Note: the PDK is modified. The flow below ran on ASAP7 with modified .lib files, in which the cells' delays, pin capacitances and power were randomly rescaled. The results are therefore not those of the original ASAP7. The other PDK files (.lef, .gds, wire RC) are unchanged.

===== config.mk =====
export PLATFORM = asap7
export DESIGN_NAME = stack_ctrl_flat
export DESIGN_NICKNAME = d
export VERILOG_FILES = /design/src/rtl/stack_pkg.sv /design/src/rtl/stack_ctrl_if.sv /design/src/rtl/stack_ctrl.sv /design/src/flat_wrapper.sv
export SDC_FILE = /design/constraint.sdc
export NUM_CORES = 1
export LEC_CHECK = 0
export BUFFER_PORTS_ARGS = -buffer_cell BUFx2_ASAP7_75t_R
export CORE_UTILIZATION = 40
export CORNER = WC
export CTS_CLUSTER_DIAMETER = 50
export CTS_CLUSTER_SIZE = 14
export DETAILED_ROUTE_END_ITERATION = 7
export PLACE_DENSITY = 0.67
export SLEW_MARGIN = 5
export SYNTH_ARGS = -nofsm -noshare
export SYNTH_HDL_FRONTEND = slang
export SYNTH_SLANG_ARGS = --single-unit
export WC_NLDM_LIB_FILES = /design/modified/asap7sc7p5t_AO_RVT_SS_nldm_211120.lib /design/modified/asap7sc7p5t_INVBUF_RVT_SS_nldm_220122.lib /design/modified/asap7sc7p5t_OA_RVT_SS_nldm_211120.lib /design/modified/asap7sc7p5t_SIMPLE_RVT_SS_nldm_211120.lib /design/modified/asap7sc7p5t_SEQ_RVT_SS_nldm_220123.lib

===== constraint.sdc =====
# times in ps, capacitances in fF
create_clock -name clk -period 2610 [get_ports clk]
set_input_delay 652.5 -clock clk [delete_from_list [all_inputs] [get_ports clk]]
set_output_delay 652.5 -clock clk [all_outputs]
set_load 1 [all_outputs]

===== src/rtl/stack_pkg.sv =====
// Shared definitions for the hardware stack sequencer: opcode encodings,
// sequencer states and small opcode-classification helpers.
package stack_pkg;

    localparam logic [15:0] STACK_BASE_DEFAULT = 16'hFF00;
    localparam int          DEPTH_DEFAULT      = 16;

    localparam logic [5:0] OP_PUSH = 6'b000101;
    localparam logic [5:0] OP_POP  = 6'b000100;
    localparam logic [5:0] OP_CALL = 6'b000110;
    localparam logic [5:0] OP_RET  = 6'b000111;

    typedef enum logic [1:0] {
        IDLE = 2'd0,
        MEM  = 2'd1,
        RESP = 2'd2
    } state_t;

    // Operations that write a word below the current stack pointer.
    function automatic logic is_push_op(input logic [5:0] op);
        return (op == OP_PUSH) || (op == OP_CALL);
    endfunction

    // Operations that read the word at the current stack pointer.
    function automatic logic is_pop_op(input logic [5:0] op);
        return (op == OP_POP) || (op == OP_RET);
    endfunction

endpackage


===== src/rtl/stack_ctrl_if.sv =====
// Data-memory port of the stack sequencer: req/ack handshake with address,
// write data and read data. master = stack_ctrl, slave = memory.
interface stack_ctrl_if;
    logic        mem_req;
    logic        mem_we;
    logic [15:0] mem_addr;
    logic [15:0] mem_wdata;
    logic        mem_ack;
    logic [15:0] mem_rdata;

    modport master (
        output mem_req, mem_we, mem_addr, mem_wdata,
        input  mem_ack, mem_rdata
    );

    modport slave (
        input  mem_req, mem_we, mem_addr, mem_wdata,
        output mem_ack, mem_rdata
    );
endinterface


===== src/rtl/stack_ctrl.sv =====
// Hardware stack sequencer: guarded PUSH/POP/CALL/RET over a req/ack memory port.
// Optional STACK_CTRL_HWM_EN adds the hwm output (maximum depth since reset).
module stack_ctrl
    import stack_pkg::*;
#(
    parameter logic [15:0] STACK_BASE = STACK_BASE_DEFAULT,
    parameter int          DEPTH      = DEPTH_DEFAULT
) (
    input  logic                         clk,
    input  logic                         rst,
    input  logic                         op_valid,
    output logic                         op_ready,
    input  logic [5:0]                   opcode,
    input  logic [15:0]                  pc,
    input  logic [15:0]                  push_data,
    stack_ctrl_if.master                 mem,
    output logic                         done,
    output logic                         err,
    output logic [15:0]                  pop_data,
    output logic                         redirect,
    output logic [15:0]                  sp,
    output logic [$clog2(DEPTH+1)-1:0]   depth
`ifdef STACK_CTRL_HWM_EN
    ,
    output logic [$clog2(DEPTH+1)-1:0]   hwm
`endif
);

    localparam int          DW       = $clog2(DEPTH + 1);
    localparam logic [15:0] SP_EMPTY = STACK_BASE + 16'(DEPTH);
    localparam logic [DW-1:0] DEPTH_FULL = DW'(DEPTH);

    state_t         state_q, state_d;
    logic [5:0]     op_q, op_d;
    logic [15:0]    sp_q, sp_d;
    logic [DW-1:0]  depth_q, depth_d;
    logic [15:0]    pop_data_q, pop_data_d;
    logic           done_q, done_d;
    logic           err_q, err_d;
    logic           redirect_q, redirect_d;
    logic           mem_req_q, mem_req_d;
    logic           mem_we_q, mem_we_d;
    logic [15:0]    mem_addr_q, mem_addr_d;
    logic [15:0]    mem_wdata_q, mem_wdata_d;
    logic           op_ready_q, op_ready_d;

    logic           req_push;
    logic           req_pop;
    logic           req_fault;

    // Classify the incoming request; anything unrecognised is a fault too.
    assign req_push  = is_push_op(opcode);
    assign req_pop   = is_pop_op(opcode);
    assign req_fault = !(req_push || req_pop)
                     || (req_push && (depth_q == DEPTH_FULL))
                     || (req_pop  && (depth_q == '0));

    always_comb begin
        // NOTE: every signal written here gets a default first, so no path
        // leaves one unassigned and no latch is inferred.
        state_d     = state_q;
        op_d        = op_q;
        sp_d        = sp_q;
        depth_d     = depth_q;
        pop_data_d  = pop_data_q;
        done_d      = 1'b0;
        err_d       = 1'b0;
        redirect_d  = 1'b0;
        mem_req_d   = 1'b0;
        mem_we_d    = 1'b0;
        mem_addr_d  = mem_addr_q;
        mem_wdata_d = mem_wdata_q;

        unique case (state_q)
            IDLE: begin
                if (op_valid) begin
                    op_d = opcode;
                    if (req_fault) begin
                        state_d = RESP;
                        done_d  = 1'b1;
                        err_d   = 1'b1;
                    end else begin
                        state_d    = MEM;
                        mem_req_d  = 1'b1;
                        mem_we_d   = req_push;
                        mem_addr_d = req_push ? (sp_q - 16'd1) : sp_q;
                        if (opcode == OP_PUSH)
                            mem_wdata_d = push_data;
                        else if (opcode == OP_CALL)
                            mem_wdata_d = pc + 16'd1;
                    end
                end
            end

            MEM: begin
                mem_req_d = mem_req_q;
                mem_we_d  = mem_we_q;
                if (mem.mem_ack) begin
                    mem_req_d  = 1'b0;
                    mem_we_d   = 1'b0;
                    state_d    = RESP;
                    done_d     = 1'b1;
                    redirect_d = (op_q == OP_RET);
                    if (is_push_op(op_q)) begin
                        sp_d    = sp_q - 16'd1;
                        depth_d = depth_q + 1'b1;
                    end else begin
                        sp_d       = sp_q + 16'd1;
                        depth_d    = depth_q - 1'b1;
                        pop_data_d = mem.mem_rdata;
                    end
                end
            end

            RESP: state_d = IDLE;

            default: state_d = IDLE;
        endcase

        op_ready_d = (state_d == IDLE);
    end

    // NOTE: state registers use non-blocking assignments so every flop samples
    // the pre-edge value of its inputs regardless of statement order.
    always_ff @(posedge clk or posedge rst) begin
        if (rst) begin
            state_q     <= IDLE;
            op_q        <= '0;
            sp_q        <= SP_EMPTY;
            depth_q     <= '0;
            pop_data_q  <= '0;
            done_q      <= 1'b0;
            err_q       <= 1'b0;
            redirect_q  <= 1'b0;
            mem_req_q   <= 1'b0;
            mem_we_q    <= 1'b0;
            mem_addr_q  <= '0;
            mem_wdata_q <= '0;
            op_ready_q  <= 1'b1;
        end else begin
            state_q     <= state_d;
            op_q        <= op_d;
            sp_q        <= sp_d;
            depth_q     <= depth_d;
            pop_data_q  <= pop_data_d;
            done_q      <= done_d;
            err_q       <= err_d;
            redirect_q  <= redirect_d;
            mem_req_q   <= mem_req_d;
            mem_we_q    <= mem_we_d;
            mem_addr_q  <= mem_addr_d;
            mem_wdata_q <= mem_wdata_d;
            op_ready_q  <= op_ready_d;
        end
    end

`ifdef STACK_CTRL_HWM_EN
    logic [DW-1:0] hwm_q;

    // Tracks the next depth so the mark moves on the same edge as depth.
    always_ff @(posedge clk or posedge rst) begin
        if (rst)
            hwm_q <= '0;
        else if (depth_d > hwm_q)
            hwm_q <= depth_d;
    end

    assign hwm = hwm_q;
`endif

    assign op_ready      = op_ready_q;
    assign done          = done_q;
    assign err           = err_q;
    assign redirect      = redirect_q;
    assign pop_data      = pop_data_q;
    assign sp            = sp_q;
    assign depth         = depth_q;
    assign mem.mem_req   = mem_req_q;
    assign mem.mem_we    = mem_we_q;
    assign mem.mem_addr  = mem_addr_q;
    assign mem.mem_wdata = mem_wdata_q;

endmodule


===== src/flat_wrapper.sv =====
// flat-port wrapper written by rule: the top's interface ports become plain ports
module stack_ctrl_flat import stack_pkg::*;
#(
    parameter logic [15:0] STACK_BASE = STACK_BASE_DEFAULT,
    parameter int          DEPTH      = DEPTH_DEFAULT
)
  (clk, rst, op_valid, op_ready, opcode, pc, push_data, done, err, pop_data, redirect, sp, depth, mem_mem_req, mem_mem_we, mem_mem_addr, mem_mem_wdata, mem_mem_ack, mem_mem_rdata);
  stack_ctrl_if mem_i ();
  input  logic clk;
  input  logic rst;
  input  logic op_valid;
  output logic op_ready;
  input  logic [5:0] opcode;
  input  logic [15:0] pc;
  input  logic [15:0] push_data;
  output logic done;
  output logic err;
  output logic [15:0] pop_data;
  output logic redirect;
  output logic [15:0] sp;
  output logic [$clog2(DEPTH+1)-1:0] depth;
  output wire logic [$bits(mem_i.mem_req)-1:0] mem_mem_req;
  output wire logic [$bits(mem_i.mem_we)-1:0] mem_mem_we;
  output wire logic [$bits(mem_i.mem_addr)-1:0] mem_mem_addr;
  output wire logic [$bits(mem_i.mem_wdata)-1:0] mem_mem_wdata;
  input wire logic [$bits(mem_i.mem_ack)-1:0] mem_mem_ack;
  input wire logic [$bits(mem_i.mem_rdata)-1:0] mem_mem_rdata;
  assign mem_mem_req = mem_i.mem_req;
  assign mem_mem_we = mem_i.mem_we;
  assign mem_mem_addr = mem_i.mem_addr;
  assign mem_mem_wdata = mem_i.mem_wdata;
  assign mem_i.mem_ack = mem_mem_ack;
  assign mem_i.mem_rdata = mem_mem_rdata;
  stack_ctrl #(.STACK_BASE(STACK_BASE), .DEPTH(DEPTH)) u_core (.clk(clk), .rst(rst), .op_valid(op_valid), .op_ready(op_ready), .opcode(opcode), .pc(pc), .push_data(push_data), .mem(mem_i), .done(done), .err(err), .pop_data(pop_data), .redirect(redirect), .sp(sp), .depth(depth));
endmodule

===== asap7_excerpts/config.mk =====
# Excerpt of asap7/config.mk
# The design's config.mk overrides what is set with ?=.
export DONT_USE_CELLS          = *x1p*_ASAP7* *xp*_ASAP7*
export DONT_USE_CELLS          += SDF* ICG*
export IO_PLACER_H             ?= M4
export IO_PLACER_V             ?= M5
export PLACE_DENSITY ?= 0.60
export MIN_ROUTING_LAYER       ?= M2
export MIN_CLK_ROUTING_LAYER   ?= M4
export MAX_ROUTING_LAYER       ?= M7

===== asap7_excerpts/tech.lef =====
# Excerpt of asap7/lef/asap7_tech_1x_201209.lef
LAYER M2
  TYPE ROUTING ;
  DIRECTION HORIZONTAL ;
  WIDTH 0.018 ;
  PITCH 0.045 0.036 ;
END M2
LAYER M3
  TYPE ROUTING ;
  DIRECTION VERTICAL ;
  PITCH 0.036 ;
  WIDTH 0.018 ;
END M3
LAYER M4
  TYPE ROUTING ;
  DIRECTION HORIZONTAL ;
  PITCH 0.048 ;
  WIDTH 0.024 ;
END M4
LAYER M5
  TYPE ROUTING ;
  DIRECTION VERTICAL ;
  PITCH 0.048 ;
  WIDTH 0.024 ;
END M5
LAYER M6
  TYPE ROUTING ;
  DIRECTION HORIZONTAL ;
  PITCH 0.064 ;
  WIDTH 0.032 ;
END M6
LAYER M7
  TYPE ROUTING ;
  DIRECTION VERTICAL ;
  PITCH 0.064 ;
  WIDTH 0.032 ;
  TYPE ROUTING ;
  DIRECTION VERTICAL ;
END M7
# Excerpt of asap7/lef/asap7sc7p5t_28_R_1x_220121a.lef
SITE asap7sc7p5t
  CLASS CORE ;
  SIZE 0.054 BY 0.270 ;
END asap7sc7p5t

===== asap7_excerpts/setRC.tcl =====
# Excerpt of asap7/setRC.tcl
# Resistance in kohm and capacitance in fF, per um of wire. Final timing uses extracted values instead.
set_layer_rc -layer M2 -resistance 4.62311E-02 -capacitance 1.84542E-01
set_layer_rc -layer M3 -resistance 3.63251E-02 -capacitance 1.53955E-01
set_layer_rc -layer M4 -resistance 2.03083E-02 -capacitance 1.89434E-01
set_layer_rc -layer M5 -resistance 1.93005E-02 -capacitance 1.71593E-01
set_layer_rc -layer M6 -resistance 1.18619E-02 -capacitance 1.76146E-01
set_layer_rc -layer M7 -resistance 1.25311E-02 -capacitance 1.47030E-01
set_wire_rc -signal -resistance 3.23151E-02 -capacitance 1.73323E-01
set_wire_rc -clock -resistance 5.13971E-02 -capacitance 1.44549E-01

===== asap7_excerpts/modified/cells.lib =====
/* modified .lib (not the original values) */
/* Excerpt of the modified library that the flow read. Cells: for some kinds of gate, the type with
   the most total area after synthesis of the first run. It also covers part of the worst setup path
   after layout of the first run. Some of that path's arcs have their delay table, with only the
   index points near the path's slews and loads. The other tables are samples, cut to their first
   index points. All files have the units and conditions of the first. Other cells, attributes and
   tables are omitted. */
/* /design/modified/asap7sc7p5t_AO_RVT_SS_nldm_211120.lib (modified) */
library (asap7sc7p5t_AO_RVT_SS_nldm_211120) {
  delay_model : table_lookup;
  capacitive_load_unit (1,ff);
  leakage_power_unit : "1pW";
  time_unit : "1ps";
  voltage_unit : "1V";
  nom_voltage : 0.63;
  lu_table_template (delay_template_7x7_x1) {
    variable_1 : input_net_transition;
    variable_2 : total_output_net_capacitance;
  }
  cell (AO21x1_ASAP7_75t_R) {
    area : 0.08748;
    leakage_power () {
      value : 686.095;
    }
    pin (Y) {
      direction : output;
      function : "(A1 * A2) + (B)";
      timing () {
        related_pin : "A1";
        timing_sense : positive_unate;
        timing_type : combinational;
        cell_rise (delay_template_7x7_x1) {
          index_1 ("5, 10");
          index_2 ("0.72, 1.44, 2.88");
          values ( \
            "22.8133, 27.6678, 36.6117", \
            "23.9807, 28.8381, 37.7807" \
          );
        }
      }
    }
    pin (A1) {
      direction : input;
      capacitance : 0.617407;
    }
    pin (A2) {
      direction : input;
      capacitance : 0.633902;
    }
    pin (B) {
      direction : input;
      capacitance : 0.634969;
    }
  }
}
/* /design/modified/asap7sc7p5t_INVBUF_RVT_SS_nldm_220122.lib (modified) */
library (asap7sc7p5t_INVBUF_RVT_SS_nldm_211120) {
  lu_table_template (delay_template_7x7_x1) {
    variable_1 : input_net_transition;
    variable_2 : total_output_net_capacitance;
  }
  cell (BUFx2_ASAP7_75t_R) {
    area : 0.0729;
    pin (Y) {
      direction : output;
      function : "A";
      timing () {
        related_pin : "A";
        timing_sense : positive_unate;
        timing_type : combinational;
        cell_rise (delay_template_7x7_x1) {
          index_1 ("80, 160");
          index_2 ("1.44, 2.88");
          values ( \
            "53.9275, 60.187", \
            "70.0704, 76.7128" \
          );
        }
      }
    }
    pin (A) {
      direction : input;
      capacitance : 0.552085;
    }
  }
  cell (BUFx3_ASAP7_75t_R) {
    area : 0.08748;
    leakage_power () {
      value : 990.097;
    }
    pin (Y) {
      direction : output;
      function : "A";
    }
    pin (A) {
      direction : input;
      capacitance : 0.640601;
    }
  }
  cell (INVx1_ASAP7_75t_R) {
    area : 0.04374;
    leakage_power () {
      value : 431.366;
    }
    pin (Y) {
      direction : output;
      function : "!A";
      timing () {
        related_pin : "A";
        timing_sense : negative_unate;
        timing_type : combinational;
        cell_rise (delay_template_7x7_x1) {
          index_1 ("160, 320");
          index_2 ("1.44, 2.88");
          values ( \
            "54.0829, 76.0655", \
            "71.4198, 101.256" \
          );
        }
      }
    }
    pin (A) {
      direction : input;
      capacitance : 0.671369;
    }
  }
}
/* /design/modified/asap7sc7p5t_OA_RVT_SS_nldm_211120.lib (modified) */
library (asap7sc7p5t_OA_RVT_SS_nldm_211120) {
  lu_table_template (delay_template_7x7_x1) {
    variable_1 : input_net_transition;
    variable_2 : total_output_net_capacitance;
  }
  power_lut_template (power_template_7x7_x1) {
    variable_1 : input_transition_time;
    variable_2 : total_output_net_capacitance;
  }
  cell (OA21x2_ASAP7_75t_R) {
    area : 0.10206;
    leakage_power () {
      value : 1098.1;
    }
    pin (Y) {
      direction : output;
      function : "(A1 * B) + (A2 * B)";
      timing () {
        related_pin : "A1";
        timing_sense : positive_unate;
        timing_type : combinational;
        cell_rise (delay_template_7x7_x1) {
          index_1 ("5, 10");
          index_2 ("1.44, 2.88, 5.76");
          values ( \
            "35.0289, 41.7594, 53.5069", \
            "36.8049, 43.5448, 55.296" \
          );
        }
      }
      internal_power () {
        related_pin : "B";
        when : "(!A1 * A2)";
        rise_power (power_template_7x7_x1) {
          index_1 ("5, 10");
          index_2 ("1.44, 2.88");
          values ( \
            "0.144537, 0.150886", \
            "0.142514, 0.14864" \
          );
        }
      }
    }
    pin (A1) {
      direction : input;
      capacitance : 0.538655;
    }
    pin (A2) {
      direction : input;
      capacitance : 0.57007;
    }
    pin (B) {
      direction : input;
      capacitance : 0.558188;
    }
  }
}
/* /design/modified/asap7sc7p5t_SIMPLE_RVT_SS_nldm_211120.lib (modified) */
library (asap7sc7p5t_SIMPLE_RVT_SS_nldm_211120) {
  lu_table_template (delay_template_7x7_x1) {
    variable_1 : input_net_transition;
    variable_2 : total_output_net_capacitance;
  }
  power_lut_template (power_template_7x7_x1) {
    variable_1 : input_transition_time;
    variable_2 : total_output_net_capacitance;
  }
  cell (AND3x1_ASAP7_75t_R) {
    area : 0.08748;
    leakage_power () {
      value : 859.446;
    }
    pin (Y) {
      direction : output;
      function : "(A * B * C)";
      timing () {
        related_pin : "A";
        timing_sense : positive_unate;
        timing_type : combinational;
        cell_rise (delay_template_7x7_x1) {
          index_1 ("5, 10");
          index_2 ("0.72, 1.44, 2.88");
          values ( \
            "29.1267, 34.4253, 43.6175", \
            "30.2261, 35.4935, 44.712" \
          );
        }
      }
    }
    pin (A) {
      direction : input;
      capacitance : 0.691322;
    }
    pin (B) {
      direction : input;
      capacitance : 0.644028;
    }
    pin (C) {
      direction : input;
      capacitance : 0.643032;
    }
  }
  cell (FAx1_ASAP7_75t_R) {
    area : 0.20412;
    leakage_power () {
      value : 1925.63;
    }
    pin (CON) {
      direction : output;
      function : "(!A * !B) + (!A * !CI) + (!B * !CI)";
      timing () {
        related_pin : "A";
        timing_sense : negative_unate;
        timing_type : combinational;
        cell_rise (delay_template_7x7_x1) {
          index_1 ("5, 10, 20");
          index_2 ("0.72, 1.44, 2.88");
          values ( \
            "30.4753, 40.2247, 59.5596", \
            "32.2555, 42.0347, 61.4159", \
            "35.3999, 45.2138, 64.5769" \
          );
        }
      }
    }
    pin (SN) {
      direction : output;
      function : "(A * B * !CI) + (A * !B * CI) + (!A * B * CI) + (!A * !B * !CI)";
    }
    pin (A) {
      direction : input;
      capacitance : 2.03452;
    }
    pin (B) {
      direction : input;
      capacitance : 2.22612;
    }
    pin (CI) {
      direction : input;
      capacitance : 1.68928;
    }
  }
  cell (NAND2x1_ASAP7_75t_R) {
    area : 0.08748;
    leakage_power () {
      value : 428.358;
    }
    pin (Y) {
      direction : output;
      function : "(!A) + (!B)";
      timing () {
        related_pin : "A";
        timing_sense : negative_unate;
        timing_type : combinational;
        cell_rise (delay_template_7x7_x1) {
          index_1 ("5, 10, 20");
          index_2 ("0.72, 1.44");
          values ( \
            "17.8135, 23.4619", \
            "19.7702, 25.4671", \
            "23.9802, 29.6425" \
          );
        }
      }
    }
    pin (A) {
      direction : input;
      capacitance : 0.887903;
    }
    pin (B) {
      direction : input;
      capacitance : 0.887466;
    }
  }
  cell (NOR2x1_ASAP7_75t_R) {
    area : 0.08748;
    leakage_power () {
      value : 513.961;
    }
    pin (Y) {
      direction : output;
      function : "(!A * !B)";
      timing () {
        related_pin : "A";
        timing_sense : negative_unate;
        timing_type : combinational;
        cell_rise (delay_template_7x7_x1) {
          index_1 ("5, 10, 20");
          index_2 ("0.72, 1.44");
          values ( \
            "21.6143, 28.8219", \
            "24.144, 31.4052", \
            "28.5234, 35.8388" \
          );
        }
      }
    }
    pin (A) {
      direction : input;
      capacitance : 0.817978;
    }
    pin (B) {
      direction : input;
      capacitance : 0.831419;
    }
  }
  cell (OR3x1_ASAP7_75t_R) {
    area : 0.08748;
    leakage_power () {
      value : 444.644;
    }
    pin (Y) {
      direction : output;
      function : "(A) + (B) + (C)";
      timing () {
        related_pin : "A";
        timing_sense : positive_unate;
        timing_type : combinational;
        cell_rise (delay_template_7x7_x1) {
          index_1 ("5, 10");
          index_2 ("0.72, 1.44");
          values ( \
            "21.3684, 26.7817", \
            "23.3056, 28.7456" \
          );
        }
      }
    }
    pin (A) {
      direction : input;
      capacitance : 0.576638;
    }
    pin (B) {
      direction : input;
      capacitance : 0.536448;
    }
    pin (C) {
      direction : input;
      capacitance : 0.536995;
    }
  }
  cell (TIEHIx1_ASAP7_75t_R) {
    area : 0.04374;
    leakage_power () {
      value : 0.631971;
    }
    pin (H) {
      direction : output;
      function : "1";
    }
  }
  cell (XNOR2x2_ASAP7_75t_R) {
    area : 0.16038;
    leakage_power () {
      value : 1607.18;
    }
    pin (Y) {
      direction : output;
      function : "(A * B) + (!A * !B)";
      timing () {
        related_pin : "A";
        timing_sense : positive_unate;
        timing_type : combinational;
        when : "B";
        cell_rise (delay_template_7x7_x1) {
          index_1 ("5, 10, 20");
          index_2 ("1.44, 2.88, 5.76");
          values ( \
            "49.9501, 59.1685, 75.0961", \
            "52.0231, 61.2447, 77.1739", \
            "56.1088, 65.3134, 81.2476" \
          );
        }
      }
      internal_power () {
        related_pin : "B";
        when : "!A";
        rise_power (power_template_7x7_x1) {
          index_1 ("5, 10, 20");
          index_2 ("1.44, 2.88, 5.76");
          values ( \
            "0.261884, 0.26562, 0.269237", \
            "0.259488, 0.263145, 0.266776", \
            "0.257124, 0.260803, 0.264451" \
          );
        }
      }
    }
    pin (A) {
      direction : input;
      capacitance : 0.911213;
    }
    pin (B) {
      direction : input;
      capacitance : 0.867379;
    }
  }
}
/* /design/modified/asap7sc7p5t_SEQ_RVT_SS_nldm_220123.lib (modified) */
library (asap7sc7p5t_SEQ_RVT_SS_nldm_220123) {
  lu_table_template (delay_template_7x7) {
    variable_1 : input_net_transition;
    variable_2 : total_output_net_capacitance;
  }
  power_lut_template (passive_power_template_7x1) {
    variable_1 : input_transition_time;
  }
  cell (DFFASRHQNx1_ASAP7_75t_R) {
    area : 0.37908;
    leakage_power () {
      value : 1882.06;
    }
    pin (QN) {
      direction : output;
      function : "IQN";
      timing () {
        related_pin : "CLK";
        timing_sense : non_unate;
        timing_type : rising_edge;
        cell_fall (delay_template_7x7) {
          index_1 ("40, 80");
          index_2 ("5.76, 11.52");
          values ( \
            "232.693, 288.311", \
            "251.518, 307.146" \
          );
        }
      }
    }
    pin (CLK) {
      direction : input;
      capacitance : 0.564177;
      internal_power () {
        when : "(!D * !RESETN * !SETN * !QN)";
        rise_power (passive_power_template_7x1) {
          index_1 ("5, 10, 20");
          values ( \
            "0.235617, 0.233873, 0.231109" \
          );
        }
      }
    }
    pin (D) {
      direction : input;
      capacitance : 0.686154;
    }
    pin (RESETN) {
      direction : input;
      capacitance : 0.915233;
    }
    pin (SETN) {
      direction : input;
      capacitance : 1.33433;
    }
    ff (IQN,IQNN) {
      clear : "!SETN";
      clocked_on : "CLK";
      next_state : "!D";
      preset : "!RESETN";
    }
  }
}

(results with the modified .lib)
## Word-level counts from Yosys, hierarchy flattened

Cells that the tools add are included.

| storage, ports and cells | value |
|---|---|
| register bits | 83 |
| bits of input ports | 58 |
| output and inout bits | 75 |

| cells by class | value |
|---|---|
| reductions and logical operators | 18 |
| multiplexer cells | 23 |
| add/subtract/negate cells | 5 |
| equal/unequal tests | 10 |
| bitwise operators | 2 |

Operators by type and width:

| operator | number |
|---|---|
| $mux W16 | 4 |
| $eq A6 B3 Y1 const B | 7 |
| $add A16 B1 Y16 const B | 2 |
| $sub A16 B1 Y16 const B | 1 |
| $mux W1 | 11 |
| $logic_or A1 B1 Y1 | 6 |
| $mux W2 | 3 |
| $pmux W1 S2 | 3 |
| $reduce_and A3 Y1 | 2 |
| $add A5 B1 Y5 const B | 1 |
| $eq A5 B5 Y1 const B | 1 |
| $logic_not A5 Y1 | 1 |
| $mux W5 | 1 |
| $sub A5 B1 Y5 const B | 1 |
| $logic_not A2 Y1 | 2 |
| $pmux W2 S2 | 1 |
| $reduce_and A2 Y1 | 2 |
| $reduce_and A4 Y1 | 1 |
| $eq A2 B1 Y1 const B | 1 |
| $logic_and A1 B1 Y1 | 2 |
| $ne A2 B2 Y1 const B | 1 |
| $not A1 Y1 | 2 |
| $reduce_bool A2 Y1 | 1 |
| $logic_not A1 Y1 | 1 |

## Depth between registers and ports, before layout

Gate-level depths: netlist of the first run.

| logic depth | value |
|---|---|
| depth after elaboration | 10 |
| gate-level depth with buffers | 8 |

## Least setup slack after synthesis of the first run

OpenSTA, ideal clock, no wires.

| timing path | value |
|---|---|
| kind | input to register |
| from | input opcode[1] |
| to | register u_core.mem_addr_q[2], in the netlist u_core.mem.mem_addr[2] |
| buffers on the path | 2 |
| data required time | 2549.9 ps |
| path slack | 1568.6 ps |
| cell stages on the path | 7 |
| arrival | 981.2 ps |
| cells stage by stage | XOR2x1 XNOR2x2 AO21x1 BUFx6f BUFx4f NAND2x1 OA21x2 |

| between the ends | value |
|---|---|
| cells in the longest elaborated chain, start to end | 8 |
| elaborated cells on any way between the ends | 15 |

Ends and longest elaborated chain:

| element | RTL line | RTL |
|---|---|---|
| start, declared | flat_wrapper.sv:13 | `input logic [5:0] opcode;` |
| $eq A6 B3 Y1 (on tied branches) | stack_pkg.sv:21, stack_pkg.sv:26 |  |
| $logic_or A1 B1 Y1 (on tied branches) | stack_pkg.sv:21, stack_pkg.sv:26 |  |
| $logic_or A1 B1 Y1 | stack_ctrl.sv:54 | `assign req_fault = !(req_push \|\| req_pop)` |
| $logic_not A1 Y1 | stack_ctrl.sv:54 |  |
| $logic_or A1 B1 Y1 | stack_ctrl.sv:55 | `\|\| (req_push && (depth_q == DEPTH_FULL))` |
| $logic_or A1 B1 Y1 | stack_ctrl.sv:56 | `\|\| (req_pop && (depth_q == '0));` |
| $not A1 Y1 (no line) | n/a |  |
| $reduce_and A3 Y1 (no line) | n/a |  |
| end signal, assigned | stack_ctrl.sv:151 | `mem_addr_q <= mem_addr_d;` |
| end, declared | stack_ctrl.sv:43 | `logic [15:0] mem_addr_q, mem_addr_d;` |

Parallel ways exist; a longest one is shown, timed or not.
A chain may end at the register's enable or synchronous reset.

## Worst setup path in the final report of the first run

| timing path | value |
|---|---|
| from | register u_core.sp_q[0], in the netlist u_core.sp[0] |
| to | output sp[0] |

RTL lines:

| element | RTL line | RTL |
|---|---|---|
| start, declared | stack_ctrl.sv:35 | `logic [15:0] sp_q, sp_d;` |
| start signal, assigned | stack_ctrl.sv:143 | `sp_q <= sp_d;` |
| end, declared | flat_wrapper.sv:20 | `output logic [15:0] sp;` |

No word-level cell between the ends.

## The excerpt's cells in the synthesized netlist of the first run

Instances and area:

| cell type | number | total area (µm²) |
|---|---|---|
| DFFASRHQNx1 | 82 | 31.085 |
| OA21x2 | 46 | 4.695 |
| XNOR2x2 | 25 | 4.010 |
| INVx1 | 89 | 3.893 |
| NAND2x1 | 34 | 2.974 |
| AO21x1 | 28 | 2.449 |
| AND3x1 | 26 | 2.274 |
| OR3x1 | 23 | 2.012 |
| BUFx3 | 11 | 0.962 |
| BUFx2 | 12 | 0.875 |
| NOR2x1 | 6 | 0.525 |
| FAx1 | 1 | 0.204 |
| TIEHIx1 | 1 | 0.044 |
| other types (26) | 125 | 15.586 |
| all cells | 509 | 71.588 |

## Cell delays on the worst setup path of the routed design of the first run

Extracted parasitics: loads include the wires, and delays are computed at the effective capacitance, not at the whole load.

| start of the path | value |
|---|---|
| kind | register to output |
| clock arrival at the launching flip-flop | 112.1 ps |

Arc by arc:

| cell type | arc | edges | wire delay to the input (ps) | slew at the input (ps) | load capacitance (fF) | cell delay (ps) | arrival at the output (ps) |
|---|---|---|---|---|---|---|---|
| DFFASRHQNx1 | CLK->QN | rise->fall | 0.0 | 46.4 | 7.98 | 256.7 | 368.8 |
| INVx1 | A->Y | fall->rise | 1.0 | 189.8 | 2.40 | 72.9 | 442.7 |
| BUFx2 | A->Y | rise->rise | 0.2 | 93.4 | 1.31 | 56.0 | 498.9 |

| at the end point | value |
|---|---|
| arrival | 499.1 ps |
| data required time | 1957.5 ps |
| path slack | 1458.4 ps |

(results with the modified .lib)
==> results of run 1 <==
## kinds of logic (layout without fill, tap and decap cells)
logic type / count (synthesis) / count (layout) / synth area share
compound gates: 106 / 106 / 0.153
other cells: 1 / 82 / 0.000611
buf+inv: 119 / 243 / 0.0933
xor+xnor: 49 / 49 / 0.113
flops: 82 / 82 / 0.434
simple gates: 151 / 151 / 0.203
fa+ha+maj: 1 / 1 / 0.00285
## state kept, by name, indices dropped and copies added (netlist names)
name,cells
u_core.mem.mem_we,1
u_core.redirect,1
u_core.done,1
u_core.state_q,1
u_core.depth,5
u_core.pop_data,16
u_core.mem.mem_wdata,16
u_core.err,1
u_core.mem.mem_req,1
u_core.sp,16
u_core.op_q,6
u_core.op_ready,1
u_core.mem.mem_addr,16
## metal layers
layer / track usage / vias up
M7: 0 / -
M6: 0 / 0
M5: 0.0312 / 0
M4: 0.0341 / 78
M3: 0.145 / 322
M2: 0.168 / 2789
M1: - / 1955
## power by group
part	switching [mW]	leakage (nW)	internal, mW
logic	0.0154	279	0.0165
registers	0.00551	98.6	0.0381
clock network	0.0116	9.70	0.00781
total	0.0325	387	0.0625
## worst max-delay path by stage
stage	start	end	slack [ps]	cells after the start
after floorplan	rst	u_core.op_ready	1049	1
after global placement	opcode[0]	u_core.mem.mem_wdata[8]	1463	6
after detailed placement	opcode[0]	u_core.mem.mem_wdata[10]	1453	6
after CTS	u_core.sp[0]	sp[0]	1455	2
after global routing	u_core.sp[0]	sp[0]	1432	2
final	u_core.sp[0]	sp[0]	1458	2
## placed cells by master, fill, tap and decap left out, drive strengths merged, types with 5 or more instances in the layout
cell	Yosys	layout
AO21	28	28
INV	91	94
BUF	28	149
AND3	26	26
OAI21	6	6
NAND2	34	34
AND2	16	16
AND4	15	15
AOI21	5	5
XOR2	8	8
OR3	23	23
XNOR2	41	41
DFFASRHQN	82	82
AND5	6	6
OA211	14	14
NOR2	6	6
OA21	46	46
OR2	8	8
OR4	10	10
TIEHI	1	82
## Yosys cell counts, drive strengths merged (14+ instances only)
library cell	n
OA21	46
AO21	28
OA211	14
BUF	28
XNOR2	41
AND3	26
INV	91
OR3	23
AND2	16
AND4	15
DFFASRHQN	82
NAND2	34
## stage by stage
step / util / worst slack, ps / hold WS, ps / cells / power [mW]
after floorplan: - / 1049 / 133 / 590 / 0.0664
after global placement: 0.484 / 1463 / 143 / 798 / 0.0765
after detailed placement: 0.484 / 1453 / 137 / 798 / 0.0770
after CTS: 0.493 / 1455 / 138 / 812 / 0.0960
after global routing: 0.493 / 1432 / 144 / 812 / 0.0990
final: 0.493 / 1458 / 138 / 812 / 0.0954
## layout make-up
class | instances | area, sq um | share of cell area
Inverter | 91 | 4.07 | 0.0468
Sequential cell | 82 | 31.1 | 0.357
Tie cell | 82 | 3.59 | 0.0412
Multi-Input combinational cell | 307 | 33.8 | 0.389
Clock buffer | 11 | 1.28 | 0.0148
Timing Repair Buffer | 138 | 10.1 | 0.116
Tap cell | 98 | 2.86 | 0.0329
Clock inverter | 3 | 0.219 | 0.00252
==> metrics, run 1 <==
Fillers 924; die width 15.4 um; Post-DP Area 85.5 sq um; CP Launch Type flip-flop; FFs w/ async S/R, synth 1.00; total die area 236 sq um; leading area contributor after synthesis DFFASRHQNx1; CTS tree done; share of cells above drive strength 1 0.385; CP Capture Type output pin; CP arrival 499 ps; global route overflow 0; VDD IR-drop max 304 uV; routed wl M4 164 um; ANT cells 0; reg2reg start u_core.op_q[1]; peak fanout along the critical path 10; Layout area overhead 21.5%; Total Routing Usage GR 0.0766; clk buf depth 2; M2 wire length 546 um; Hold Fails Final Rpt 0; M3 routed WL 670 um; synthesized area 71.6 sq um; CP Data Required Time 1958 ps; slowest CP cell DFFASRHQNx1; Final HPWL DP 1110 um; sum of negative setup slack 0 ps; DRT iter0 DRCs 108; # hold bufs at CTS 0; final-report setup violation count 0; clock sink count 82; Nets 770; f_max 868 MHz; CTS root buf BUFx4; Port Buf Inserts 132; Post-DRT Antenna Nets 0; Hold Crit Endpoint u_core.mem.mem_wdata[9]; Seq cells post-synth 82; routed length per placed instance 1.79 um; TritonCTS buffer count 9; CP Buf/Inv Count 2; Mean Syn Cell Area 0.141 sq um; Pre-antenna DRT Iters 2; DR DRC count 0; max layer used M5; delay of the slowest critical-path stage 257 ps; number of global-route vias before repair 4,901; Hold Path Origin u_core.mem.mem_wdata[9]; PostCTS Resize Cnt 0; register area share after synthesis 0.434; postcts setup bufs 0; vias per inst 6.33; status completed; worst r2r path cells 8; Worst path top cell family by delay flip-flops; Rows 49; Total Wirelength 1450 um; cells along the critical path INVx1 -> BUFx2; ranking of synthesized cells by area DFFASRHQNx1, OA21x2, XNOR2x2, INVx1, NAND2x1; Placer Congestion 0.559; Netlist cell types 39; MaxCap Viol Count 0; post-route cell area 87.0 sq um; period utilization 0.441; Pwr Density 1100 nW/um^2; clock latency on the worst-skew pair 114 ps; r2r endpoint u_core.depth[4]; Slew Limit Fails 0; # H-tree levels 3; Syn. warnings 1; Reg2Reg Setup Slack 1777 ps; core box area 176 sq um; Clock transition at path regs 48 ps; HP Class reg -> reg; Slew headroom 0.246; first-pass GRT wire length 2320 um; Final min period 1152 ps; Worst Path Class, Setup reg -> out; Starting Density 0.406; Lkg Pwr 387 nW; post-synth top area share 0.434; largest net degree at the start of global routing 43; top_reg_cell synth DFFASRHQNx1; hold depth 1; Syn Inst Count 509; via count 5,144; clk_skew 8.44 ps; number of I/O pins 133; RSZ-0062 raised after global routing false; Die Y 15.4 um; Worst Tran Pin Value 241 ps
Power figures use the tool's default switching activity.
==> run 2: changes to the inputs <==
--- a/config.mk
+++ b/config.mk
@@ -5,13 +5,14 @@
 export SDC_FILE = /design/constraint.sdc
 export NUM_CORES = 1
 export LEC_CHECK = 0
+export ABC_AREA = 1
 export BUFFER_PORTS_ARGS = -buffer_cell BUFx2_ASAP7_75t_R
 export CORE_UTILIZATION = 40
 export CORNER = WC
 export CTS_CLUSTER_DIAMETER = 50
 export CTS_CLUSTER_SIZE = 14
 export DETAILED_ROUTE_END_ITERATION = 7
-export PLACE_DENSITY = 0.67
+export PLACE_DENSITY = 0.66
 export SLEW_MARGIN = 5
 export SYNTH_ARGS = -nofsm -noshare
 export SYNTH_HDL_FRONTEND = slang
==> constraint.sdc (replaced) <==
# times in ps, capacitances in fF
create_clock -name clk -period 1175 [get_ports clk]
set_input_delay 293.75 -clock clk [delete_from_list [all_inputs] [get_ports clk]]
set_output_delay 293.75 -clock clk [all_outputs]
set_load 1 [all_outputs]
(results with the modified .lib)
==> run 2 against run 1 <==
Net effect:
- global-route usage is 0.90 points higher
- flip-flop and latch count did not move
- critical endpoint is now u_core.depth[4]
- synthesized area grew 6.9%
- setup slack worse by 1100 ps
- non-clock buffer count down 1
- critical path type is now reg -> reg
- sequential power increased by 110%
- core utilization grew 0.57 points
- critical path depth rose by 8
- combinational power grew to 2.8 times the previous value
==> metrics, run 2 <==
f_max 1230 MHz; global route overflow 0; Layout area overhead 21.0%; CP Capture Type flip-flop; Total Routing Usage GR 0.0856; first-pass GRT wire length 2760 um; routed length per placed instance 1.88 um; final-report setup violation count 0; CP Launch Type flip-flop; CP Buf/Inv Count 3; Final HPWL DP 1330 um; top_reg_cell synth DFFASRHQNx1; number of I/O pins 133; MaxCap Viol Count 0; Nets 861; leading area contributor after synthesis DFFASRHQNx1; status completed; clock latency on the worst-skew pair 115 ps; Slew Limit Fails 0; Worst path top cell family by delay flip-flops; CP arrival 879 ps; ANT cells 0; slowest CP cell DFFASRHQNx1; CP Data Required Time 1241 ps; vias per inst 6.55; CTS root buf BUFx4; top-count cell post-synth INVx1; fin util 0.498; Starting Density 0.412; Worst Tran Pin Value 280 ps; postcts setup bufs 0; total die area 251 sq um; TritonCTS buffer count 9; sum of negative setup slack 0 ps; Pre-antenna DRT Iters 4; largest net degree at the start of global routing 50; pre-CTS setup slack 289 ps; final setup margin 362 ps; Final min period 813 ps; Post-DP Area 91.1 sq um; ranking of synthesized cells by area DFFASRHQNx1, AO21x1, AND3x1, AND2x2, INVx1; M3 routed WL 816 um; M2 wire length 632 um; post-synth top area share 0.406; worst r2r path cells 10; Syn Inst Count 596; CTS tree done; core box area 186 sq um; # H-tree levels 3; register area share after synthesis 0.406; FFs w/ async S/R, synth 1.00; # hold bufs at CTS 0; Min Hold Slack 147 ps; via count 5,933; PostCTS Resize Cnt 0; clk_skew 9.05 ps; DR DRC count 0; CP endpoint u_core.depth[4]; clock sink count 82; Lkg Pwr 436 nW; share of cells above drive strength 1 0.306; Placer Congestion 0.548; Pwr Total 0.226 mW; Pwr Density 2440 nW/um^2; Slew headroom 0.124; Worst Setup SP u_core.op_q[0]; Post-Layout Cell Count 906; Rows 50; most frequent cells after synthesis INVx1, AO21x1, DFFASRHQNx1; number of global-route vias before repair 5,689; Mean Syn Cell Area 0.128 sq um; die width 15.8 um; reg2reg start u_core.op_q[0]; Worst Path Class, Setup reg -> reg; HP Class reg -> reg; CP Depth 10; Post-DRT Antenna Nets 0; most frequent cells in the layout BUFx2, INVx1, AO21x1; routed wl M4 157 um; Die Y 15.8 um; Total Wirelength 1700 um; Syn. warnings 1; r2r endpoint u_core.depth[4]; VDD IR-drop max 705 uV; Post-Place Cells 891; clk buf depth 2; DRT iter0 DRCs 100; delay of the slowest critical-path stage 183 ps; RSZ-0062 raised after global routing false; most common cell after layout, fill and taps aside BUFx2; cells along the critical path XOR2x2 -> NAND2x1 -> BUFx2 -> FAx1 -> INVx1 -> AO21x1 -> INVx1 -> OAI21x1 -> NOR2x1 -> NOR2x1; Port Buf Inserts 132; synthesized area 76.5 sq um; Netlist cell types 29; Seq cells post-synth 82; Hold Fails Final Rpt 0; Clock transition at path regs 50 ps; Reg2Reg Setup Slack 362 ps; peak fanout along the critical path 17; period utilization 0.692; post-route cell area 92.7 sq um
run 2: changes by cell type in the layout (fill, tap and decap cells not counted), sizes merged, moves of 10 or more:
cell and change:
AND2 +35, AOI21 +29, OA211 -13, AND3 +33, NOR2 +32, INV +10
OA21 -30, OR3 -20, OAI21 +21, XNOR2 -36, AO21 +56
run 2: logic make-up (layout without fill, tap and decap cells):
kind of cell             Yosys count  after routing  synth area share
AO/OA/AOI/OAI                    172            172             0.231
XOR/XNOR                          22             22            0.0461
adder cells (fa/ha/maj)            1              1           0.00267
buffers and inverters            125            254            0.0853
flip-flops                        82             82             0.406
other                              1             82          0.000571
AND/OR/NAND/NOR                  193            193             0.228
run 2: where the power goes:
part | internal, mW | switching [mW]
clock network | 0.0184 | 0.0255
logic | 0.0429 | 0.0458
registers | 0.0824 | 0.0103
run 2: worst min-delay path by stage:
stage	startpoint	end	slack [ps]	cells after the start
final	u_core.mem.mem_addr[8]	u_core.mem.mem_addr[8]	147	2
after global routing	u_core.mem.mem_addr[8]	u_core.mem.mem_addr[8]	151	2
after CTS	u_core.mem.mem_addr[5]	u_core.mem.mem_addr[5]	149	2
after floorplan	u_core.mem.mem_addr[10]	u_core.mem.mem_addr[10]	145	2
after detailed placement	u_core.mem.mem_addr[5]	u_core.mem.mem_addr[5]	150	2
after global placement	u_core.mem.mem_addr[4]	u_core.mem.mem_addr[4]	148	2
run 2: cell type report:
cell class / instances / area (sq um)
inverters: 102 / 4.58
multi-input cells: 388 / 38.9
tie cells: 82 / 3.59
clock buffers: 13 / 1.41
repair buffers: 137 / 10.0
flip-flops and latches: 82 / 31.1
fillers: 1025 / 93.2
well taps: 100 / 2.92
clock inverters: 2 / 0.160
run 2: worst reg2reg max path, stage by stage (launching register included):
cell and delay, ps:
DFFASRHQNx1 183, XOR2x2 107, NAND2x1 81, BUFx2 117
FAx1 87, INVx1 44, AO21x1 35, INVx1 18
OAI21x1 20, NOR2x1 35, NOR2x1 39
run 2: metal layers:
| layer | global-route usage | share of wire |
|---|---|---|
| M7 | 0 | 0 |
| M5 | 0.0345 | 0.057 |
| M3 | 0.169 | 0.48 |
| M6 | 0 | 0 |
| M2 | 0.193 | 0.37 |
| M4 | 0.0229 | 0.092 |
